[src/rtl/display_pkg.sv]
// ============================================================================
// display_pkg
// Shared 7-segment constants and the BCD glyph table for the display path.
// Revision: 1.0
// ============================================================================
`default_nettype none

package display_pkg;

    localparam logic [6:0] c_SEG_OFF     = 7'h00;
    localparam logic [6:0] c_SEG_OFF_CA  = 7'h7F;
    localparam logic [3:0] c_BCD_INVALID = 4'hA;

    // Segment order {g,f,e,d,c,b,a}, active-high
    function automatic logic [6:0] seg_glyph(input logic [3:0] bcd);
        logic [6:0] glyph;
        case (bcd)
            4'd0:    glyph = 7'h3F;
            4'd1:    glyph = 7'h06;
            4'd2:    glyph = 7'h5B;
            4'd3:    glyph = 7'h4F;
            4'd4:    glyph = 7'h66;
            4'd5:    glyph = 7'h6D;
            4'd6:    glyph = 7'h7D;
            4'd7:    glyph = 7'h07;
            4'd8:    glyph = 7'h7F;
            4'd9:    glyph = 7'h6F;
            default: glyph = c_SEG_OFF;
        endcase
        return glyph;
    endfunction

endpackage

`default_nettype wire

[src/rtl/bcd_to_7seg.sv]
// ============================================================================
// bcd_to_7seg
// Combinational BCD to 7-segment decoder; dark when disabled or code invalid.
// Revision: 1.0
// ============================================================================
`default_nettype none

module bcd_to_7seg
    import display_pkg::*;
(
    input  logic       en,
    input  logic [3:0] bcd,
    output logic [6:0] led_out
);

    always_comb begin
        led_out = c_SEG_OFF;
        if (en && (bcd < c_BCD_INVALID)) begin
            led_out = seg_glyph(bcd);
        end
    end

endmodule

`default_nettype wire

[src/rtl/display_scan_mux.sv]
// ============================================================================
// display_scan_mux
// Self-timed multiplexed 7-segment scanner with blanking, frame snapshot,
// leading-zero suppression, blinking and selectable pin polarity.
// Revision: 1.0
// ============================================================================
`default_nettype none

module display_scan_mux
    import display_pkg::*;
#(
    parameter int NUM_DIGITS   = 6,
    parameter int PRESCALE     = 1000,
    parameter int BLANK_CYCLES = 8,
    parameter bit COMMON_ANODE = 1'b0
) (
    input  logic                    clk,
    input  logic                    reset,
    input  logic                    en,
    input  logic [4*NUM_DIGITS-1:0] digits_in,
    input  logic [NUM_DIGITS-1:0]   lz_mask,
    input  logic [NUM_DIGITS-1:0]   blink_mask,
    input  logic                    blink_phase,
    output logic [6:0]              led_out,
    output logic [NUM_DIGITS-1:0]   digit_sel,
    output logic                    frame_start
);

    localparam int CW = (PRESCALE > 1) ? $clog2(PRESCALE) : 1;
    localparam int IW = $clog2(NUM_DIGITS);
    localparam int DW = 4 * NUM_DIGITS;

    localparam logic [CW-1:0] c_LAST_CNT = CW'(PRESCALE - 1);
    localparam logic [CW-1:0] c_BLANK    = CW'(BLANK_CYCLES);
    localparam logic [IW-1:0] c_LAST_IDX = IW'(NUM_DIGITS - 1);

    localparam logic [6:0]            c_LED_INACTIVE = COMMON_ANODE ? c_SEG_OFF_CA : c_SEG_OFF;
    localparam logic [NUM_DIGITS-1:0] c_SEL_INACTIVE = {NUM_DIGITS{COMMON_ANODE}};

    localparam logic [1:0] S_IDLE  = 2'd0;
    localparam logic [1:0] S_BLANK = 2'd1;
    localparam logic [1:0] S_SHOW  = 2'd2;

    logic [1:0]            r_state;
    logic [CW-1:0]         r_cnt;
    logic [IW-1:0]         r_idx;
    logic [DW-1:0]         r_snap_digits;
    logic [NUM_DIGITS-1:0] r_snap_lz;
    logic [NUM_DIGITS-1:0] r_snap_blink;

    logic [1:0]            w_state_nxt;
    logic [CW-1:0]         w_cnt_nxt;
    logic [IW-1:0]         w_idx_nxt;
    logic                  w_frame_nxt;
    logic [DW-1:0]         w_snap_digits_nxt;
    logic [NUM_DIGITS-1:0] w_snap_lz_nxt;
    logic [NUM_DIGITS-1:0] w_snap_blink_nxt;

    logic [NUM_DIGITS-1:0] w_lz_dark;
    logic [3:0]            w_digit;
    logic                  w_dec_en;
    logic [6:0]            w_seg;
    logic [NUM_DIGITS-1:0] w_sel_nxt;

    // Outputs are registered from next-state values so they match state on the same edge
    always_ff @(posedge clk or posedge reset) begin
        if (reset) begin
            r_state       <= S_IDLE;
            r_cnt         <= '0;
            r_idx         <= '0;
            r_snap_digits <= '0;
            r_snap_lz     <= '0;
            r_snap_blink  <= '0;
            led_out       <= c_LED_INACTIVE;
            digit_sel     <= c_SEL_INACTIVE;
            frame_start   <= 1'b0;
        end else begin
            r_state       <= w_state_nxt;
            r_cnt         <= w_cnt_nxt;
            r_idx         <= w_idx_nxt;
            r_snap_digits <= w_snap_digits_nxt;
            r_snap_lz     <= w_snap_lz_nxt;
            r_snap_blink  <= w_snap_blink_nxt;
            led_out       <= w_seg ^ {7{COMMON_ANODE}};
            digit_sel     <= w_sel_nxt ^ {NUM_DIGITS{COMMON_ANODE}};
            frame_start   <= w_frame_nxt;
        end
    end

    always_comb begin
        w_state_nxt = S_IDLE;
        w_cnt_nxt   = '0;
        w_idx_nxt   = '0;
        w_frame_nxt = 1'b0;
        if (en) begin
            if (r_state == S_IDLE) begin
                w_frame_nxt = 1'b1;
            end else if (r_cnt == c_LAST_CNT) begin
                w_idx_nxt   = (r_idx == c_LAST_IDX) ? '0 : r_idx + 1'b1;
                w_frame_nxt = (r_idx == c_LAST_IDX);
            end else begin
                w_cnt_nxt = r_cnt + 1'b1;
                w_idx_nxt = r_idx;
            end
            w_state_nxt = (w_cnt_nxt < c_BLANK) ? S_BLANK : S_SHOW;
        end
        w_snap_digits_nxt = w_frame_nxt ? digits_in  : r_snap_digits;
        w_snap_lz_nxt     = w_frame_nxt ? lz_mask    : r_snap_lz;
        w_snap_blink_nxt  = w_frame_nxt ? blink_mask : r_snap_blink;
    end

    // A masked digit is suppressed while it and every masked digit above it are zero
    always_comb begin : b_lz
        logic run_zero;
        run_zero  = 1'b1;
        w_lz_dark = '0;
        for (int i = NUM_DIGITS - 1; i >= 0; i--) begin
            if (w_snap_lz_nxt[i]) begin
                run_zero = run_zero & (w_snap_digits_nxt[4*i +: 4] == 4'h0);
            end
            w_lz_dark[i] = (i != 0) && w_snap_lz_nxt[i] && run_zero;
        end
    end

    always_comb begin
        w_digit   = w_snap_digits_nxt[{w_idx_nxt, 2'b00} +: 4];
        w_dec_en  = (w_state_nxt == S_SHOW)
                    && !(w_snap_blink_nxt[w_idx_nxt] && blink_phase)
                    && !w_lz_dark[w_idx_nxt];
        w_sel_nxt = '0;
        if (w_state_nxt == S_SHOW) begin
            w_sel_nxt[w_idx_nxt] = 1'b1;
        end
    end

    bcd_to_7seg u_dec (
        .en      (w_dec_en),
        .bcd     (w_digit),
        .led_out (w_seg)
    );

endmodule

`default_nettype wire

[config.mk]
export PLATFORM = ihp-sg13g2
export DESIGN_NAME = display_scan_mux
export DESIGN_NICKNAME = d
export VERILOG_FILES = /design/src/rtl/display_pkg.sv /design/src/rtl/bcd_to_7seg.sv /design/src/rtl/display_scan_mux.sv
export SDC_FILE = /design/constraint.sdc
export NUM_CORES = 1
export LEC_CHECK = 0
export ABC_AREA = 1
export BUFFER_PORTS_ARGS = -buffer_cell sg13g2_buf_2
export CORE_ASPECT_RATIO = 1.2
export CORE_MARGIN = 22
export CORE_UTILIZATION = 30
export CTS_CLUSTER_DIAMETER = 150
export DETAILED_ROUTE_END_ITERATION = 10
export SKIP_LAST_GASP = 1
export SLEW_MARGIN = 20
export SYNTH_ARGS = -nofsm -noshare
export SYNTH_HDL_FRONTEND = slang
export SYNTH_SLANG_ARGS = --single-unit
[constraint.sdc]
create_clock -name clk -period 2 [get_ports clk]
set_input_delay 0.4 -clock clk [delete_from_list [all_inputs] [get_ports clk]]
set_output_delay 0.4 -clock clk [all_outputs]
set_load 0.02 [all_outputs]
[ihp-sg13g2_excerpts/config.mk]
# From ihp-sg13g2/config.mk (excerpt)
# The design's config.mk overrides what is set with ?=.
export DONT_USE_CELLS += \
sg13g2_lgcp_1 \
sg13g2_sighold \
sg13g2_slgcp_1 \
sg13g2_dfrbp_2
export MIN_ROUTING_LAYER    ?= Metal2
export MAX_ROUTING_LAYER    ?= Metal5
[ihp-sg13g2_excerpts/tech.lef]
# From ihp-sg13g2/lef/sg13g2_tech.lef (excerpt)
LAYER Metal1
  TYPE ROUTING ;
  DIRECTION HORIZONTAL ;
  PITCH 0.42 ;
  WIDTH 0.16 ;
END Metal1
LAYER Metal2
  TYPE ROUTING ;
  DIRECTION VERTICAL ;
  PITCH 0.48 ;
  WIDTH 0.20 ;
END Metal2
LAYER Metal3
  TYPE ROUTING ;
  DIRECTION HORIZONTAL ;
  PITCH 0.42 ;
  WIDTH 0.20 ;
END Metal3
LAYER Metal4
  TYPE ROUTING ;
  DIRECTION VERTICAL ;
  PITCH 0.48 ;
  WIDTH 0.20 ;
END Metal4
LAYER Metal5
  TYPE ROUTING ;
  DIRECTION HORIZONTAL ;
  PITCH 0.42 ;
  WIDTH 0.20 ;
END Metal5
# From ihp-sg13g2/lef/sg13g2_stdcell.lef (excerpt)
SITE CoreSite
  CLASS CORE ;
  SIZE 0.48 BY 3.78 ;
END CoreSite
[ihp-sg13g2_excerpts/setRC.tcl]
# From ihp-sg13g2/setRC.tcl (excerpt)
# kohm/um and pF/um, for estimates until the routed wires are extracted.
set_layer_rc -layer Metal2 -resistance 2.53519E-03 -capacitance 1.69121E-04
set_layer_rc -layer Metal3 -resistance 1.54329E-03 -capacitance 1.82832E-04
set_layer_rc -layer Metal4 -resistance 6.31424E-04 -capacitance 1.66454E-04
set_layer_rc -layer Metal5 -resistance 6.84051E-04 -capacitance 8.57431E-05
set_wire_rc -signal -resistance 2.07259E-03 -capacitance 1.73072E-04
set_wire_rc -clock -resistance 2.48603E-03 -capacitance 1.44812E-04
[ihp-sg13g2_excerpts/cells.lib]
/* Parts of the Liberty data used for synthesis and timing (excerpt, values as in the source). It
   holds, for a selection of cell families, the type with the most total area after synthesis (run
   1). It also covers part of the worst setup path after layout (run 1). Delay tables are given for
   some arcs of that path, cut to the rows and columns near its slews and loads. Further tables are
   examples, with their first few index points only. Everything else is left out. */
/* ihp-sg13g2/lib/sg13g2_stdcell_typ_1p20V_25C.lib */
library (sg13g2_stdcell_typ_1p20V_25C) {
  delay_model : table_lookup;
  capacitive_load_unit (1,pf);
  leakage_power_unit : "1pW";
  time_unit : "1ns";
  voltage_unit : "1V";
  nom_temperature : 25;
  nom_voltage : 1.2;
  operating_conditions (sg13g2_stdcell_typ_1p20V_25C) {
    process : 1;
    temperature : 25;
    voltage : 1.2;
  }
  lu_table_template (TIMING_DELAY_7x7ds1) {
    variable_1 : input_net_transition;
    variable_2 : total_output_net_capacitance;
  }
  power_lut_template (passive_POWER_7x1ds1) {
    variable_1 : input_transition_time;
  }
  cell (sg13g2_buf_1) {
    area : 7.2576;
    pin (X) {
      direction : "output";
      function : "A";
      timing () {
        related_pin : "A";
        timing_sense : positive_unate;
        timing_type : combinational;
        cell_rise (TIMING_DELAY_7x7ds1) {
          index_1 ("0.0186, 0.0966, 0.174");
          index_2 ("0.001, 0.0234, 0.039");
          values ( \
            "0.0497009, 0.115315, 0.158891", \
            "0.0829743, 0.149228, 0.192875", \
            "0.103788, 0.170779, 0.214343" \
          );
        }
      }
    }
    pin (A) {
      direction : "input";
      capacitance : 0.00226339;
    }
  }
  cell (sg13g2_dfrbpq_1) {
    area : 48.9888;
    cell_leakage_power : 510.516;
    pin (Q) {
      direction : "output";
      function : "IQ";
    }
    pin (CLK) {
      direction : "input";
      capacitance : 0.00276968;
      internal_power () {
        rise_power (passive_POWER_7x1ds1) {
          index_1 ("0.0186, 0.0966, 0.174");
          values ( \
            "0.0110468, 0.0106605, 0.0106869" \
          );
        }
      }
    }
    pin (D) {
      direction : "input";
      capacitance : 0.00141962;
    }
    pin (RESET_B) {
      direction : "input";
      capacitance : 0.00508666;
    }
    ff (IQ,IQN) {
      clear : "RESET_B'";
      clocked_on : "CLK";
      next_state : "D";
    }
  }
  cell (sg13g2_dfrbpq_2) {
    area : 50.8032;
    pin (Q) {
      direction : "output";
      function : "IQ";
      timing () {
        related_pin : "CLK";
        timing_sense : non_unate;
        timing_type : rising_edge;
        cell_fall (TIMING_DELAY_7x7ds1) {
          index_1 ("0.0186, 0.0966");
          index_2 ("0.001, 0.0468, 0.078");
          values ( \
            "0.166796, 0.229169, 0.264228", \
            "0.204373, 0.266674, 0.301771" \
          );
        }
      }
    }
    pin (CLK) {
      direction : "input";
      capacitance : 0.00277906;
    }
    pin (D) {
      direction : "input";
      capacitance : 0.00142328;
    }
    pin (RESET_B) {
      direction : "input";
      capacitance : 0.00513072;
    }
    ff (IQ,IQN) {
      clear : "RESET_B'";
      clocked_on : "CLK";
      next_state : "D";
    }
  }
  cell (sg13g2_inv_1) {
    area : 5.4432;
    cell_leakage_power : 63.0032;
    pin (Y) {
      direction : "output";
      function : "!(A)";
      timing () {
        related_pin : "A";
        timing_sense : negative_unate;
        timing_type : combinational;
        cell_rise (TIMING_DELAY_7x7ds1) {
          index_1 ("0.0186, 0.0966, 0.174");
          index_2 ("0.001, 0.0234, 0.039");
          values ( \
            "0.0205647, 0.0848969, 0.128137", \
            "0.0398334, 0.127379, 0.172342", \
            "0.0494593, 0.16103, 0.211237" \
          );
        }
      }
    }
    pin (A) {
      direction : "input";
      capacitance : 0.00286745;
    }
  }
  cell (sg13g2_nand2_1) {
    area : 7.2576;
    cell_leakage_power : 81.2456;
    pin (Y) {
      direction : "output";
      function : "!(A*B)";
    }
    pin (A) {
      direction : "input";
      capacitance : 0.00288593;
    }
    pin (B) {
      direction : "input";
      capacitance : 0.00297812;
    }
  }
  cell (sg13g2_nand2_2) {
    area : 10.8864;
    pin (Y) {
      direction : "output";
      function : "!(A*B)";
      timing () {
        related_pin : "B";
        timing_sense : negative_unate;
        timing_type : combinational;
        cell_fall (TIMING_DELAY_7x7ds1) {
          index_1 ("0.0186, 0.0966");
          index_2 ("0.001, 0.0468");
          values ( \
            "0.0335398, 0.133185", \
            "0.0573555, 0.170153" \
          );
        }
      }
    }
    pin (A) {
      direction : "input";
      capacitance : 0.00559162;
    }
    pin (B) {
      direction : "input";
      capacitance : 0.00571313;
    }
  }
  cell (sg13g2_nor2_1) {
    area : 7.2576;
    cell_leakage_power : 82.9235;
    pin (Y) {
      direction : "output";
      function : "!(A+B)";
    }
    pin (A) {
      direction : "input";
      capacitance : 0.00304068;
    }
    pin (B) {
      direction : "input";
      capacitance : 0.00291906;
    }
  }
  cell (sg13g2_o21ai_1) {
    area : 9.072;
    cell_leakage_power : 126.64;
    pin (Y) {
      direction : "output";
      function : "!((A1+A2)*B1)";
    }
    pin (A1) {
      direction : "input";
      capacitance : 0.00337155;
    }
    pin (A2) {
      direction : "input";
      capacitance : 0.0033406;
    }
    pin (B1) {
      direction : "input";
      capacitance : 0.00320963;
    }
  }
}
Word-level counts from Yosys, hierarchy flattened --
Memories as Yosys holds them, arrays and structs flattened. Index checks and enable logic that the tools add are counted.
Storage, ports and cells: register bits after elaboration 65, memory bits (read-only) 112, bits of input ports 40, output and inout port bits 14, memories kept 1
Operators by class: add/sub/neg operators 2, magnitude comparators 4, equality and inequality tests 3, shift operators 1, multiplexer cells 29, bitwise operators 4, reductions and logical operators 18
Memory list:
- (name not given) | depth 16, width 7, rd ports 1, clocked after memory_dff 0, wr ports 0, line display_pkg.sv:17 | case (bcd)
Operators by type and width (count):
- $mux W10 | 4
- $mux W24 | 1
- $shiftx A24 B6 Y4 | 1
- $logic_not A4 Y1 | 5
- $mux W6 | 3
- $mux W3 | 4
- $mux W1 | 11
- $add A10 B1 Y10 const B | 1
- $eq A10 B10 Y1 const B | 1
- $logic_and A1 B1 Y1 | 10
- $lt A10 B4 Y1 const B | 1
- $mux W7 | 1
- $bmux W1 S3 | 2
- $and A1 B1 Y1 | 4
- $lt A3 B4 Y1 const B | 1
- $lt A4 B4 Y1 const B | 1
- $mux W2 | 2
- $add A3 B1 Y3 const B | 1
- $demux W1 S3 | 1
- $eq A3 B3 Y1 const B | 1
- $ge A3 B1 Y1 const B | 1
- $eq A2 B2 Y1 const B | 1
- $logic_not A1 Y1 | 2
- $logic_not A2 Y1 | 1

Logic depth before layout (Yosys ltp) --
Gate-level depths: netlist (run 1).
depth after elaboration 22, gate-level depth with buffers 19, gate-level depth less buffers 19

Hierarchy --
Synthesis (run 1) repeated with hierarchy kept, for this count alone.
Second synthesis, totals: cell total of the unflattened synthesis 370, area, all modules 5689.8 um^2
By module, submodules not included:
- display_scan_mux | instances 1, cells an instance 339, area an instance 5450.3 um^2
- bcd_to_7seg | instances 1, cells an instance 31, area an instance 239.5 um^2

Worst setup path after synthesis (run 1) --
Ideal clock, no wire load.
kind input to register, start point input en, end point register led_out[1], library setup time 0.121 ns, data arrival time 1.611 ns, path slack 0.268 ns, stages 15, buffers on the path 0, path through inv_1 nor2_1 inv_1 nor2_1 nand2b_1 nand2_1 nand3_1 nor2_1 nor2_1 nand3_1 nor2_1 nor2_1 nor2_2 nand2_2 nor2_1
Between the ends: cells in the longest elaborated chain, start to end 19, elaborated cells on any way between the ends 40, classes of those cells order compare: 1; eq/ne: 1; shift: 1; mux: 16; bitwise: 4; reduce/logical: 16; memory: 1
Ends and longest elaborated chain:
- start, declared | line display_scan_mux.sv:19 | input logic en,
- $mux W1 | line display_scan_mux.sv:95 | if (en) begin
- $mux W24 | line display_scan_mux.sv:107 | w_snap_digits_nxt = w_frame_nxt ? digits_in : r_snap_digits;
- $logic_not A4 Y1 | line display_scan_mux.sv:119 | run_zero = run_zero & (w_snap_digits_nxt[4*i +: 4] == 4'h0);
- $mux W1 | line display_scan_mux.sv:118 | if (w_snap_lz_nxt[i]) begin
- $and A1 B1 Y1 | line display_scan_mux.sv:119
- $mux W1 | line display_scan_mux.sv:118
- $and A1 B1 Y1 | line display_scan_mux.sv:119
- $mux W1 | line display_scan_mux.sv:118
- [... 4 more ...]
- $logic_and A1 B1 Y1 | line display_scan_mux.sv:121 | w_lz_dark[i] = (i != 0) && w_snap_lz_nxt[i] && run_zero;
- $bmux W1 S3 | line display_scan_mux.sv:129 | && !w_lz_dark[w_idx_nxt];
- $mux W1 (not written as such) | line display_scan_mux.sv:129
- $logic_not A1 Y1 | line display_scan_mux.sv:129
- $logic_and A1 B1 Y1 | line display_scan_mux.sv:129
- $logic_and A1 B1 Y1 | line bcd_to_7seg.sv:18 | if (en && (bcd < c_BCD_INVALID)) begin
- $mux W7 (*) | line bcd_to_7seg.sv:18
- net u_dec.led_out[1] | line bcd_to_7seg.sv:13 | output logic [6:0] led_out
- end signal, assigned | line display_scan_mux.sv:74 | led_out <= c_LED_INACTIVE;
- end signal, assigned | line display_scan_mux.sv:84 | led_out <= w_seg ^ {7{COMMON_ANODE}};
- end, declared | line display_scan_mux.sv:24 | output logic [6:0] led_out,
The timed path passes the listed nets; every way through them passes the cells marked *. The select of a mux whose other input is x is not followed. A chain may end at the register's enable or synchronous reset.

Worst setup path after layout (run 1) --
start point register r_cnt[3], end point register led_out[0]
Between the ends: cells in the longest elaborated chain, start to end 22, elaborated cells on any way between the ends 51, classes of those cells add/sub: 1; order compare: 2; eq/ne: 2; shift: 1; mux: 24; bitwise: 4; reduce/logical: 16; memory: 1
Ends and longest elaborated chain:
- start, declared | line display_scan_mux.sv:45 | logic [CW-1:0] r_cnt;
- start signal, assigned | line display_scan_mux.sv:79 | r_cnt <= w_cnt_nxt;
- $eq A10 B10 Y1 | line display_scan_mux.sv:98 | end else if (r_cnt == c_LAST_CNT) begin
- $mux W1 | line display_scan_mux.sv:98
- $mux W1 | line display_scan_mux.sv:96 | if (r_state == S_IDLE) begin
- $mux W1 | line display_scan_mux.sv:95
- $mux W24 | line display_scan_mux.sv:107
- $logic_not A4 Y1 | line display_scan_mux.sv:119
- $mux W1 | line display_scan_mux.sv:118
- $and A1 B1 Y1 | line display_scan_mux.sv:119
- [... 7 more ...]
- $logic_and A1 B1 Y1 | line display_scan_mux.sv:121
- $bmux W1 S3 | line display_scan_mux.sv:129
- $mux W1 (not written as such) | line display_scan_mux.sv:129
- $logic_not A1 Y1 | line display_scan_mux.sv:129
- $logic_and A1 B1 Y1 | line display_scan_mux.sv:129
- $logic_and A1 B1 Y1 | line bcd_to_7seg.sv:18
- $mux W7 (*) | line bcd_to_7seg.sv:18
- net u_dec.led_out[0] | line bcd_to_7seg.sv:13
Marks and branches as above.

Use of the excerpt's cells after synthesis (run 1) --
Cells by type:
- dfrbpq_1 | count 64, total area 3135.3 um^2
- nor2_1 | count 86, total area 624.2 um^2
- nand2_1 | count 74, total area 537.1 um^2
- inv_1 | count 59, total area 321.1 um^2
- o21ai_1 | count 12, total area 108.9 um^2
- nand2_2 | count 6, total area 65.3 um^2
- buf_1 | count 3, total area 21.8 um^2
- types not in the excerpt (17) | count 117, total area 1175.7 um^2
- total | count 421, total area 5989.3 um^2

Slew, load and delay along the final worst setup path (run 1) --
Loads are pin plus wire capacitance. Wire resistance can move a delay away from a plain table lookup.
Start of the path: kind register to register, launch clock arrival 0.2984 ns
Arc by arc:
- dfrbpq_2 | arc CLK->Q, edge in and out rise->fall, wire delay to the input 0.0000 ns, input transition 0.0271 ns, fanout 2, load capacitance 0.0085 pF, cell delay 0.1811 ns
- inv_1 | arc A->Y, edge in and out fall->rise, wire delay to the input 0.0001 ns, input transition 0.0272 ns, fanout 1, load capacitance 0.0094 pF, cell delay 0.0476 ns
- nand2_2 | arc B->Y, edge in and out rise->fall, wire delay to the input 0.0002 ns, input transition 0.0458 ns, fanout 1, load capacitance 0.0084 pF, cell delay 0.0586 ns
- nor3_2 | arc C->Y, edge in and out fall->rise, wire delay to the input 0.0002 ns, input transition 0.0391 ns, fanout 2, load capacitance 0.0132 pF, cell delay 0.1080 ns
- buf_2 | arc A->X, edge in and out rise->rise, wire delay to the input 0.0002 ns, input transition 0.1158 ns, fanout 3, load capacitance 0.0107 pF, cell delay 0.1146 ns
- nand3_1 | arc A->Y, edge in and out rise->fall, wire delay to the input 0.0001 ns, input transition 0.0364 ns, fanout 2, load capacitance 0.0144 pF, cell delay 0.1328 ns
- xnor2_1 | arc A->Y, edge in and out fall->rise, wire delay to the input 0.0001 ns, input transition 0.1430 ns, fanout 1, load capacitance 0.0053 pF, cell delay 0.1199 ns
- buf_2 | arc A->X, edge in and out rise->rise, wire delay to the input 0.0001 ns, input transition 0.0830 ns, fanout 3, load capacitance 0.0222 pF, cell delay 0.1197 ns
- nand2_2 | arc B->Y, edge in and out rise->fall, wire delay to the input 0.0003 ns, input transition 0.0564 ns, fanout 4, load capacitance 0.0163 pF, cell delay 0.0804 ns
- nand3_1 | arc C->Y, edge in and out fall->rise, wire delay to the input 0.0002 ns, input transition 0.0616 ns, fanout 4, load capacitance 0.0192 pF, cell delay 0.1065 ns
- buf_1 | arc A->X, edge in and out rise->rise, wire delay to the input 0.0003 ns, input transition 0.1002 ns, fanout 2, load capacitance 0.0081 pF, cell delay 0.1049 ns
- nor2_1 | arc A->Y, edge in and out rise->fall, wire delay to the input 0.0001 ns, input transition 0.0439 ns, fanout 1, load capacitance 0.0046 pF, cell delay 0.0429 ns
- nor2_1 | arc A->Y, edge in and out fall->rise, wire delay to the input 0.0000 ns, input transition 0.0292 ns, fanout 1, load capacitance 0.0030 pF, cell delay 0.0570 ns
- nor2b_2 | arc B_N->Y, edge in and out rise->rise, wire delay to the input 0.0000 ns, input transition 0.0439 ns, fanout 3, load capacitance 0.0189 pF, cell delay 0.1437 ns
- buf_1 | arc A->X, edge in and out rise->rise, wire delay to the input 0.0004 ns, input transition 0.0963 ns, fanout 1, load capacitance 0.0085 pF, cell delay 0.1049 ns
- nor2_2 | arc B->Y, edge in and out rise->fall, wire delay to the input 0.0001 ns, input transition 0.0452 ns, fanout 2, load capacitance 0.0092 pF, cell delay 0.0390 ns
- inv_1 | arc A->Y, edge in and out fall->rise, wire delay to the input 0.0001 ns, input transition 0.0285 ns, fanout 1, load capacitance 0.0051 pF, cell delay 0.0353 ns
- nand3_1 | arc A->Y, edge in and out rise->fall, wire delay to the input 0.0000 ns, input transition 0.0296 ns, fanout 2, load capacitance 0.0133 pF, cell delay 0.1232 ns
- nor2b_1 | arc A->Y, edge in and out fall->rise, wire delay to the input 0.0002 ns, input transition 0.1294 ns, fanout 1, load capacitance 0.0066 pF, cell delay 0.1022 ns
- nor2_1 | arc A->Y, edge in and out rise->fall, wire delay to the input 0.0001 ns, input transition 0.0878 ns, fanout 1, load capacitance 0.0020 pF, cell delay 0.0517 ns
End of the path: data arrival time 2.1749 ns, required time 2.1742 ns, path slack -0.0006 ns

==> impl_metrics.env, run 1 <==
export IMPL_setup_tns_ps=-0.636
export IMPL_cts_clk_slew_worst_paths_ps=30
export IMPL_power_density_nw_per_um2=477
export IMPL_clkSinkCount=64
export IMPL_tapCellCount=0
export IMPL_hpwl_um=9840
export IMPL_drt_total_wl_um=12900
export IMPL_drv_cap=0
export IMPL_worst_r2r_path_depth=19
export IMPL_ys_ff_latch=64
export IMPL_grt_pass1_vias=2941
export IMPL_multi_input_area_um2=2540
export IMPL_synth_cell_types=24
export IMPL_drv_fanout=1
export IMPL_grt_max_degree=17
export IMPL_syn_to_final_growth_pct=33.6
export IMPL_regArea_um2=3140
export IMPL_first_iter_violations=178
export IMPL_htree_levels=4
export IMPL_antenna_found_initial=0
export IMPL_diodes=0
export IMPL_ys_seq_area_share_pct=52.3
export IMPL_crit_path_end="led_out[0]$_DFF_PP0_"
export IMPL_clock_skew_ps=14.2
export IMPL_fp_dieH_um=199
export IMPL_syn_inst=421
export IMPL_cts_root_buf="buf_8"
export IMPL_worst_slack_ps=-0.636
export IMPL_setup_viol=1
export IMPL_numCtsBuffers=17
export IMPL_syn_avg_cell_area_um2=14.2
export IMPL_fillers=1233
export IMPL_wl_per_cell_um=22.5
export IMPL_worst_pin_slew_ps=248
export IMPL_slew_violations=0
export IMPL_hold_viol_final=0
export IMPL_fmax_mhz=500
export IMPL_fp_row_count=40
export IMPL_path_max_fanout=4
export IMPL_period_minus_slack_ps=2000
export IMPL_grt_first_pass_wirelength_um=18800
export IMPL_endpoint_kind="flop"
export IMPL_setup_worst_path_start="r_cnt[3]$_DFF_PP0_"
export IMPL_period_share_pct=100
export IMPL_io_buffers=52
export IMPL_syn_nets=461
export IMPL_drt_first_pass_iters=4
export IMPL_nets=616
export IMPL_r2r_slack_ps=-0.6
export IMPL_cts_tree="built"
export IMPL_cp_arrival_ps=2170
export IMPL_yosysWarnings=1
export IMPL_failed_checks="fanout limit, setup timing"
export IMPL_cts_buffer_depth=2
export IMPL_viasPerCell=5.47
export IMPL_clock_latency_ps=300
export IMPL_layout_cells_non_filler=574
export IMPL_timing_rr_end="led_out[0]$_DFF_PP0_"
export IMPL_core_area_um2=19500
export IMPL_start_util_pct=30.8
export IMPL_dr_total_vias=3141
export IMPL_leakage_nw=762
export IMPL_gp_congestion=0.502
export IMPL_peakVddDrop_v=0.00359
export IMPL_rsz0062_at_grt="yes"
export IMPL_required_ps=2170
export IMPL_worst_hold_path_type="flop to flop"
export IMPL_dpl_cell_count=521
export IMPL_drive_gt1_share_pct=24.6
export IMPL_drcViolationCount=0
export IMPL_grt_usage_pct=4.95
export IMPL_start_kind="flop"
export IMPL_relSlewSlack_pct=90.1
export IMPL_io_pin_count=54
export IMPL_status="complete, but fails checks"
export IMPL_overflow=0
export IMPL_worst_setup_path_type="flop to flop"
export IMPL_die_w_um=173
export IMPL_worstReg2RegStart="r_cnt[3]$_DFF_PP0_"
export IMPL_final_common_cell="buf_1"
export IMPL_antenna_left=0
export IMPL_power_total_mw=3.82
export IMPL_syn_area_um2=5990
export IMPL_final_cell_mix="buf_1, nor2_1, buf_2"
export IMPL_fp_dieArea_um2=34400
repair_timing:
action,CTS,global route
gates resized for setup,1,52
endpoints found under the hold margin,0,0
setup endpoints to repair,7,7
pin swaps,2,30
hold buffers,0,0
setup buffers,1,37
cells by family (layout without fill, tap and decap cells):
logic type      after synthesis  in the layout  share of synthesized area, %
buf+inv                      70            223                          7.18
compound gates               21             21                          3.21
xor+xnor                      1              1                         0.242
mux                           3              3                         0.909
flops                        64             64                          52.3
simple gates                262            262                          36.1
report_power, final:
part / total [mW] / switching, mW / internal, mW
combinational: 0.329 / 0.180 / 0.149
sequential: 1.84 / 0.0153 / 1.83
clock: 1.65 / 0.454 / 1.19
total: 3.82 / 0.649 / 3.17
state kept, by name, summed over array words and instances, names as in the netlist:
register	flops
digit_sel	6
frame_start	1
led_out	7
r_cnt	10
r_idx	3
r_snap_blink	6
r_snap_digits	24
r_snap_lz	5
r_state	2
synth_stat cells (all sizes together):
cell | count | area (µm²)
nand2 | 80 | 602
nor2b | 10 | 98.0
inv | 60 | 328
xnor2 | 1 | 14.5
nand3 | 26 | 236
mux2 | 3 | 54.4
nand4 | 3 | 32.7
and2 | 3 | 27.2
nor3 | 11 | 114
a21oi | 8 | 72.6
nand2b | 32 | 290
buf | 10 | 102
o21ai | 12 | 109
a22oi | 1 | 10.8
dfrbpq | 64 | 3140
nor2 | 87 | 635
nand3b | 10 | 127
how the worst min path moves through the flow:
stage | startpoint | endpoint | slack, ps | cells after the start
6_report | r_cnt[0]$_DFF_PP0_ | r_cnt[0]$_DFF_PP0_ | 280 | 1
5_1_grt | digits_in[16] | r_snap_digits[16]$_DFF_PP0_ | 280 | 3
4_1_cts | r_cnt[0]$_DFF_PP0_ | r_cnt[0]$_DFF_PP0_ | 280 | 1
3_5_place_dp | r_cnt[0]$_DFF_PP0_ | r_cnt[0]$_DFF_PP0_ | 280 | 1
3_3_place_gp | r_cnt[0]$_DFF_PP0_ | r_cnt[0]$_DFF_PP0_ | 270 | 1
2_1_floorplan | r_cnt[0]$_DFF_PP0_ | r_cnt[0]$_DFF_PP0_ | 260 | 1
metrics by stage:
step | hold slack (ps) | instance area, µm² | utilization (%) | worst slack [ps]
after detailed placement | 275 | 6820 | 35.1 | -2.24
final | 283 | 8000 | 41.1 | -0.636
after global routing | 283 | 8000 | 41.1 | -175
after floorplan | 257 | 5990 | - | 268
after global placement | 270 | 6820 | 35.1 | 41.3
after CTS | 284 | 7580 | 39.0 | 9.15
worst max-delay path, cell delays in order, from the launching register on:
cell,delay (ps)
dfrbpq_2,180
inv_1,50
nand2_2,60
nor3_2,110
buf_2,110
nand3_1,130
xnor2_1,120
buf_2,120
nand2_2,80
nand3_1,110
buf_1,100
nor2_1,40
nor2_1,60
nor2b_2,140
buf_1,100
nor2_2,40
inv_1,40
nand3_1,120
nor2b_1,100
nor2_1,50
metal layers:
layer | GRT usage [%] | up-vias | routed length (µm)
Metal1 | - | 1656 | -
Metal2 | 13.8 | 1397 | 7520
Metal3 | 6.93 | 88 | 4770
Metal4 | 0 | 0 | 647
Metal5 | 0 | - | 0
cell type report:
cell class / count / area share [%]
clock buffers: 17 / 9.36
inverters: 60 / 4.22
multi-input cells: 287 / 31.8
flip-flops and latches: 64 / 39.3
repair buffers: 146 / 15.3
(Power assumes the default switching activity.)
==> run 2, diff against run 1 <==
--- a/config.mk
+++ b/config.mk
@@ -7,11 +7,14 @@
 export LEC_CHECK = 0
 export ABC_AREA = 1
 export BUFFER_PORTS_ARGS = -buffer_cell sg13g2_buf_2
+export CELL_PAD_IN_SITES_DETAIL_PLACEMENT = 1
+export CELL_PAD_IN_SITES_GLOBAL_PLACEMENT = 2
 export CORE_ASPECT_RATIO = 1.2
 export CORE_MARGIN = 22
 export CORE_UTILIZATION = 30
 export CTS_CLUSTER_DIAMETER = 150
 export DETAILED_ROUTE_END_ITERATION = 10
+export PLACE_DENSITY_LB_ADDON = 0.1
 export SKIP_LAST_GASP = 1
 export SLEW_MARGIN = 20
 export SYNTH_ARGS = -nofsm -noshare
==> run 2 against run 1 <==
The run still ends with fanout limit, setup timing unresolved. Count of clock-buffer cells in the layout unchanged. Core utilization up 1.7 points. Global-route usage up 0.72 points. Clock power about the same. Routed wire length up 11%. Combinational power up 3%. Critical path type unchanged. Cell area up 4.1%. Worst setup slack worse by 74 ps.
==> impl_metrics.env, run 2 (same netlist as run 1, synthesis figures left out) <==
export IMPL_required_ps=2170
export IMPL_final_common_cell="buf_1"
export IMPL_endpoint_kind="flop"
export IMPL_drive_gt1_share_pct=23.9
export IMPL_diodes=0
export IMPL_fp_row_count=40
export IMPL_multi_input_area_um2=2530
export IMPL_antenna_found_initial=0
export IMPL_fp_dieH_um=199
export IMPL_numCtsBuffers=17
export IMPL_ctsHoldBuffers=0
export IMPL_cp_arrival_ps=2240
export IMPL_worst_slack_ps=-74.2
export IMPL_wl_per_cell_um=23.6
export IMPL_fmax_mhz=482
export IMPL_drt_metal2_wl_um=8650
export IMPL_status="complete, but fails checks"
export IMPL_worstHoldStart="r_snap_digits[3]$_DFF_PP0_"
export IMPL_first_iter_violations=111
export IMPL_grt_usage_pct=5.68
export IMPL_grt_first_pass_wirelength_um=21300
export IMPL_cts_buffer_depth=2
export IMPL_largest_reg_flops=24
export IMPL_final_cell_mix="buf_1, nor2_1, nand2_1, buf_2, dfrbpq_1"
export IMPL_worstReg2RegStart="r_cnt[1]$_DFF_PP0_"
export IMPL_drt_total_wl_um=14300
export IMPL_clock_latency_ps=300
export IMPL_cts_root_buf="buf_8"
export IMPL_worst_hold_path_type="flop to flop"
export IMPL_top_register="r_snap_digits"
export IMPL_path_max_fanout=3
export IMPL_grt_max_degree=17
export IMPL_worst_pin_slew_ps=227
export IMPL_io_pin_count=54
export IMPL_wl_metal4_um=103
export IMPL_fillers=1425
export IMPL_cts_tree="built"
export IMPL_antenna_left=0
export IMPL_die_w_um=173
export IMPL_r2r_slack_ps=-70
export IMPL_setup_viol=2
export IMPL_timing_rr_end="r_cnt[2]$_DFF_PP0_"
export IMPL_hold_path_cell_count=2
export IMPL_fp_dieArea_um2=34400
export IMPL_holdPathEnd="r_snap_digits[3]$_DFF_PP0_"
export IMPL_drv_fanout=1
export IMPL_metal3_length_um=5590
export IMPL_dr_total_vias=3049
export IMPL_period_share_pct=104
export IMPL_period_minus_slack_ps=2070
export IMPL_slew_violations=0
export IMPL_failed_checks="fanout limit, setup timing"
export IMPL_dp_slack_ps=-136
export IMPL_gp_congestion=0.511
export IMPL_worst_r2r_path_depth=26
export IMPL_nets=649
export IMPL_hold_viol_final=0
export IMPL_grt_pass1_vias=3236
export IMPL_cts_clk_slew_worst_paths_ps=30
export IMPL_tapCellCount=0
export IMPL_regArea_um2=3140
export IMPL_htree_levels=4
export IMPL_drv_cap=0
export IMPL_worst_setup_path_type="flop to flop"
export IMPL_clkSinkCount=64
export IMPL_drt_first_pass_iters=4
export IMPL_hpwl_um=11200
export IMPL_rsz0062_at_grt="yes"
export IMPL_syn_to_final_growth_pct=39.1
export IMPL_relSlewSlack_pct=90.9
export IMPL_clock_skew_ps=16.8
export IMPL_top_regs="r_snap_digits (24), r_cnt (10), led_out (7)"
export IMPL_fin_util_pct=42.8
export IMPL_peakVddDrop_v=0.00761
export IMPL_start_kind="flop"
export IMPL_drcViolationCount=0
export IMPL_power_density_nw_per_um2=459
export IMPL_overflow=0
export IMPL_start_util_pct=30.8
export IMPL_io_buffers=52
export IMPL_viasPerCell=5.02
export IMPL_core_area_um2=19500
export IMPL_leakage_nw=690
==> run 2: changes by cell type in the layout (fill, tap and decap cells not counted), sizes merged <==
| cell | delta |
|---|---|
| buf | +33 |
==> run 2: worst max-delay path, cell delays in order, from the launching register on <==
cell	delay (ps)
dfrbpq_1	200
nand2_2	80
buf_1	80
buf_1	70
buf_1	80
buf_1	70
buf_1	60
buf_1	70
buf_1	70
buf_1	60
buf_1	60
buf_1	70
buf_1	80
buf_1	70
buf_1	70
buf_1	70
buf_1	60
buf_1	60
buf_1	60
buf_1	60
buf_1	70
buf_1	60
buf_1	70
buf_1	70
inv_1	50
nor2_1	40
nor3_1	100
==> run 2: through the flow <==
stage               std cells  setup TNS [ps]  hold WS, ps  cell area, µm²  power, mW
detailed placement        548            -877          279            7090       2.17
floorplan                 421               0          257            5990       2.04
global placement          548            -546          268            7090       2.17
finish                    607            -102          303            8330       3.82
global route              607           -1350          297            8330       3.96
CTS                       566               0          298            7850       3.83
==> run 2: worst max-delay path by stage <==
stage | from | end
finish | r_cnt[1]$_DFF_PP0_ | r_cnt[2]$_DFF_PP0_
floorplan | reset | digit_sel[0]$_DFF_PP0_
global route | r_cnt[1]$_DFF_PP0_ | r_cnt[2]$_DFF_PP0_
CTS | r_cnt[6]$_DFF_PP0_ | led_out[1]$_DFF_PP0_
global placement | en | led_out[1]$_DFF_PP0_
detailed placement | en | led_out[1]$_DFF_PP0_
==> run 2: metal layers <==
layer	part of all wire [%]	vias up	global-route usage, %
Metal1	-	1723	-
Metal2	60	1305	15.2
Metal3	39	21	8.38
Metal4	0.72	0	0
Metal5	0	-	0
==> run 2: timing repair <==
item	in CTS	in global routing
pin swaps	1	32
gates resized for setup	0	49
setup buffers	1	42
setup endpoints to repair	7	12
==> run 2: layout make-up <==
| type | instances | area share, % |
|---|---|---|
| Timing Repair Buffer | 179 | 18.8 |
| Sequential cell | 64 | 37.7 |
| Clock buffer | 17 | 8.99 |
| Multi-Input combinational cell | 287 | 30.4 |
| Inverter | 60 | 4.07 |
==> run 2: report_power, final <==
part | total, mW | switching [mW] | internal [mW]
logic | 0.340 | 0.180 | 0.160
registers | 1.84 | 0.0148 | 1.83
clock network | 1.64 | 0.444 | 1.20
total | 3.82 | 0.639 | 3.18
==> run 3, diff against run 2 <==
==> constraint.sdc (replaced) <==
create_clock -name clk -period 2 [get_ports clk]
set_input_delay 0.3 -clock clk [delete_from_list [all_inputs] [get_ports clk]]
set_output_delay 0.3 -clock clk [all_outputs]
set_load 0.02 [all_outputs]
==> run 3 against run 2 <==
Routed wire length increased by 6.7%. Critical path depth rose by 1. Critical endpoint unchanged. Final cell count rose by 4.1%. Largest power group unchanged. The flow still finishes with violations (fanout limit, setup timing).
==> impl_metrics.env, run 3 (same netlist as run 1, synthesis figures left out) <==
export IMPL_power_density_nw_per_um2=448
export IMPL_hpwl_um=11000
export IMPL_gp_congestion=0.517
export IMPL_crit_top_cell="buf_1"
export IMPL_top_regs="r_snap_digits (24), r_cnt (10), led_out (7)"
export IMPL_fp_row_count=40
export IMPL_worst_setup_path_type="flop to flop"
export IMPL_path_max_fanout=3
export IMPL_top_register="r_snap_digits"
export IMPL_required_ps=2160
export IMPL_first_iter_violations=90
export IMPL_worst_pin_slew_ps=241
export IMPL_failed_checks="fanout limit, setup timing"
export IMPL_tapCellCount=0
export IMPL_drt_total_wl_um=15300
export IMPL_antenna_found_initial=0
export IMPL_grt_first_pass_wirelength_um=21900
export IMPL_nets=674
export IMPL_viasPerCell=5.03
export IMPL_setup_tns_ps=-308
export IMPL_leakage_nw=670
export IMPL_drv_fanout=1
export IMPL_fp_dieArea_um2=34400
export IMPL_wl_per_cell_um=24.2
export IMPL_final_common_cell="buf_1"
export IMPL_cp_arrival_ps=2320
export IMPL_rsz0062_at_grt="yes"
export IMPL_fp_dieH_um=199
export IMPL_drcViolationCount=0
export IMPL_worst_slack_ps=-159
export IMPL_fmax_mhz=463
export IMPL_core_area_um2=19500
export IMPL_clock_latency_ps=290
export IMPL_slowest_stage="dfrbpq_2"
export IMPL_start_util_pct=30.8
export IMPL_cts_root_buf="buf_8"
export IMPL_slowest_delay_ps=190
export IMPL_peakVddDrop_v=0.0139
export IMPL_worst_hold_path_type="input pin to flop"
export IMPL_diodes=0
export IMPL_relSlewSlack_pct=90.4
export IMPL_period_share_pct=108
export IMPL_setup_viol=2
export IMPL_die_w_um=173
export IMPL_syn_to_final_growth_pct=45.0
export IMPL_grt_usage_pct=5.87
export IMPL_antenna_left=0
export IMPL_drive_gt1_share_pct=27.2
export IMPL_htree_levels=4
export IMPL_grt_max_degree=17
export IMPL_dpl_cell_count=530
export IMPL_io_pin_count=54
export IMPL_fin_util_pct=44.6
export IMPL_drv_cap=0
export IMPL_endpoint_kind="flop"
export IMPL_final_cell_mix="buf_1, buf_2, nor2_1"
export IMPL_overflow=0
export IMPL_cts_tree="built"
export IMPL_dr_total_vias=3178
export IMPL_cts_buffer_depth=2
export IMPL_ctsHoldBuffers=0
export IMPL_period_minus_slack_ps=2160
export IMPL_numCtsBuffers=17
export IMPL_clock_skew_ps=1.79
export IMPL_largest_reg_flops=24
export IMPL_grt_pass1_vias=3276
export IMPL_start_kind="flop"
export IMPL_drt_first_pass_iters=4
export IMPL_clkSinkCount=64
export IMPL_fillers=1415
export IMPL_io_buffers=52
export IMPL_status="complete, but fails checks"
export IMPL_layout_cells_non_filler=632
export IMPL_hold_viol_final=0
export IMPL_slew_violations=0
export IMPL_cts_clk_slew_worst_paths_ps=30
==> run 3: final cells by class <==
class                           count  area (µm²)  share of cell area, %
Clock buffer                       17         749                   8.63
Multi-Input combinational cell    287        2600                   29.9
Inverter                           60         345                   3.97
Timing Repair Buffer              204        1840                   21.2
Sequential cell                    64        3150                   36.3
==> run 3: worst paths after layout <==
| check | startpoint | end | slack [ps] | cells past startpoint |
|---|---|---|---|---|
| setup / recovery | r_cnt[0]$_DFF_PP0_ | r_cnt[2]$_DFF_PP0_ | -160 | 27 |
| hold / removal | digits_in[6] | r_snap_digits[6]$_DFF_PP0_ | 210 | 3 |
| setup reg to reg | r_cnt[0]$_DFF_PP0_ | r_cnt[2]$_DFF_PP0_ | -160 | 27 |
| hold reg to reg | r_snap_digits[6]$_DFF_PP0_ | r_snap_digits[6]$_DFF_PP0_ | 310 | 2 |
| max in group asynchronous | reset | digit_sel[1]$_DFF_PP0_ | 1110 | 4 |
| min in group asynchronous | reset | r_snap_digits[9]$_DFF_PP0_ | 410 | 2 |
==> run 3: timing repair <==
action | CTS | global route
setup endpoints to repair | 7 | 14
pin swaps | 21 | 46
setup buffers | 31 | 60
resized for setup | 22 | 64
==> run 3: stage by stage <==
stage | area [µm²] | setup slack [ps] | power [mW] | hold WS [ps]
detailed placement | 6920 | -39.0 | 2.17 | 276
finish | 8680 | -159 | 3.89 | 211
global route | 8680 | -324 | 4.02 | 203
CTS | 8010 | 1.35 | 3.88 | 195
global placement | 6920 | -14.2 | 2.16 | 269
floorplan | 5990 | 368 | 2.04 | 257
==> run 3: critical path: cells and delay by family (launching register included) <==
| family | cells | cell delay [ps] |
|---|---|---|
| buffers and inverters | 24 | 1650 |
| DFF | 1 | 190 |
| and+or+nand+nor | 3 | 200 |
==> run 3: per-layer routing <==
| metal | vias to the layer above | track usage [%] | wire (µm) | share of wire (%) |
|---|---|---|---|---|
| Metal5 | - | 0 | 0 | 0 |
| Metal4 | 0 | 0 | 181 | 1.2 |
| Metal3 | 16 | 8.49 | 5780 | 38 |
| Metal2 | 1390 | 16.0 | 9350 | 61 |
| Metal1 | 1772 | - | - | - |
==> run 3: power breakdown <==
group	switching [mW]	internal, mW
combinational	0.200	0.186
sequential	0.0148	1.83
clock	0.466	1.19
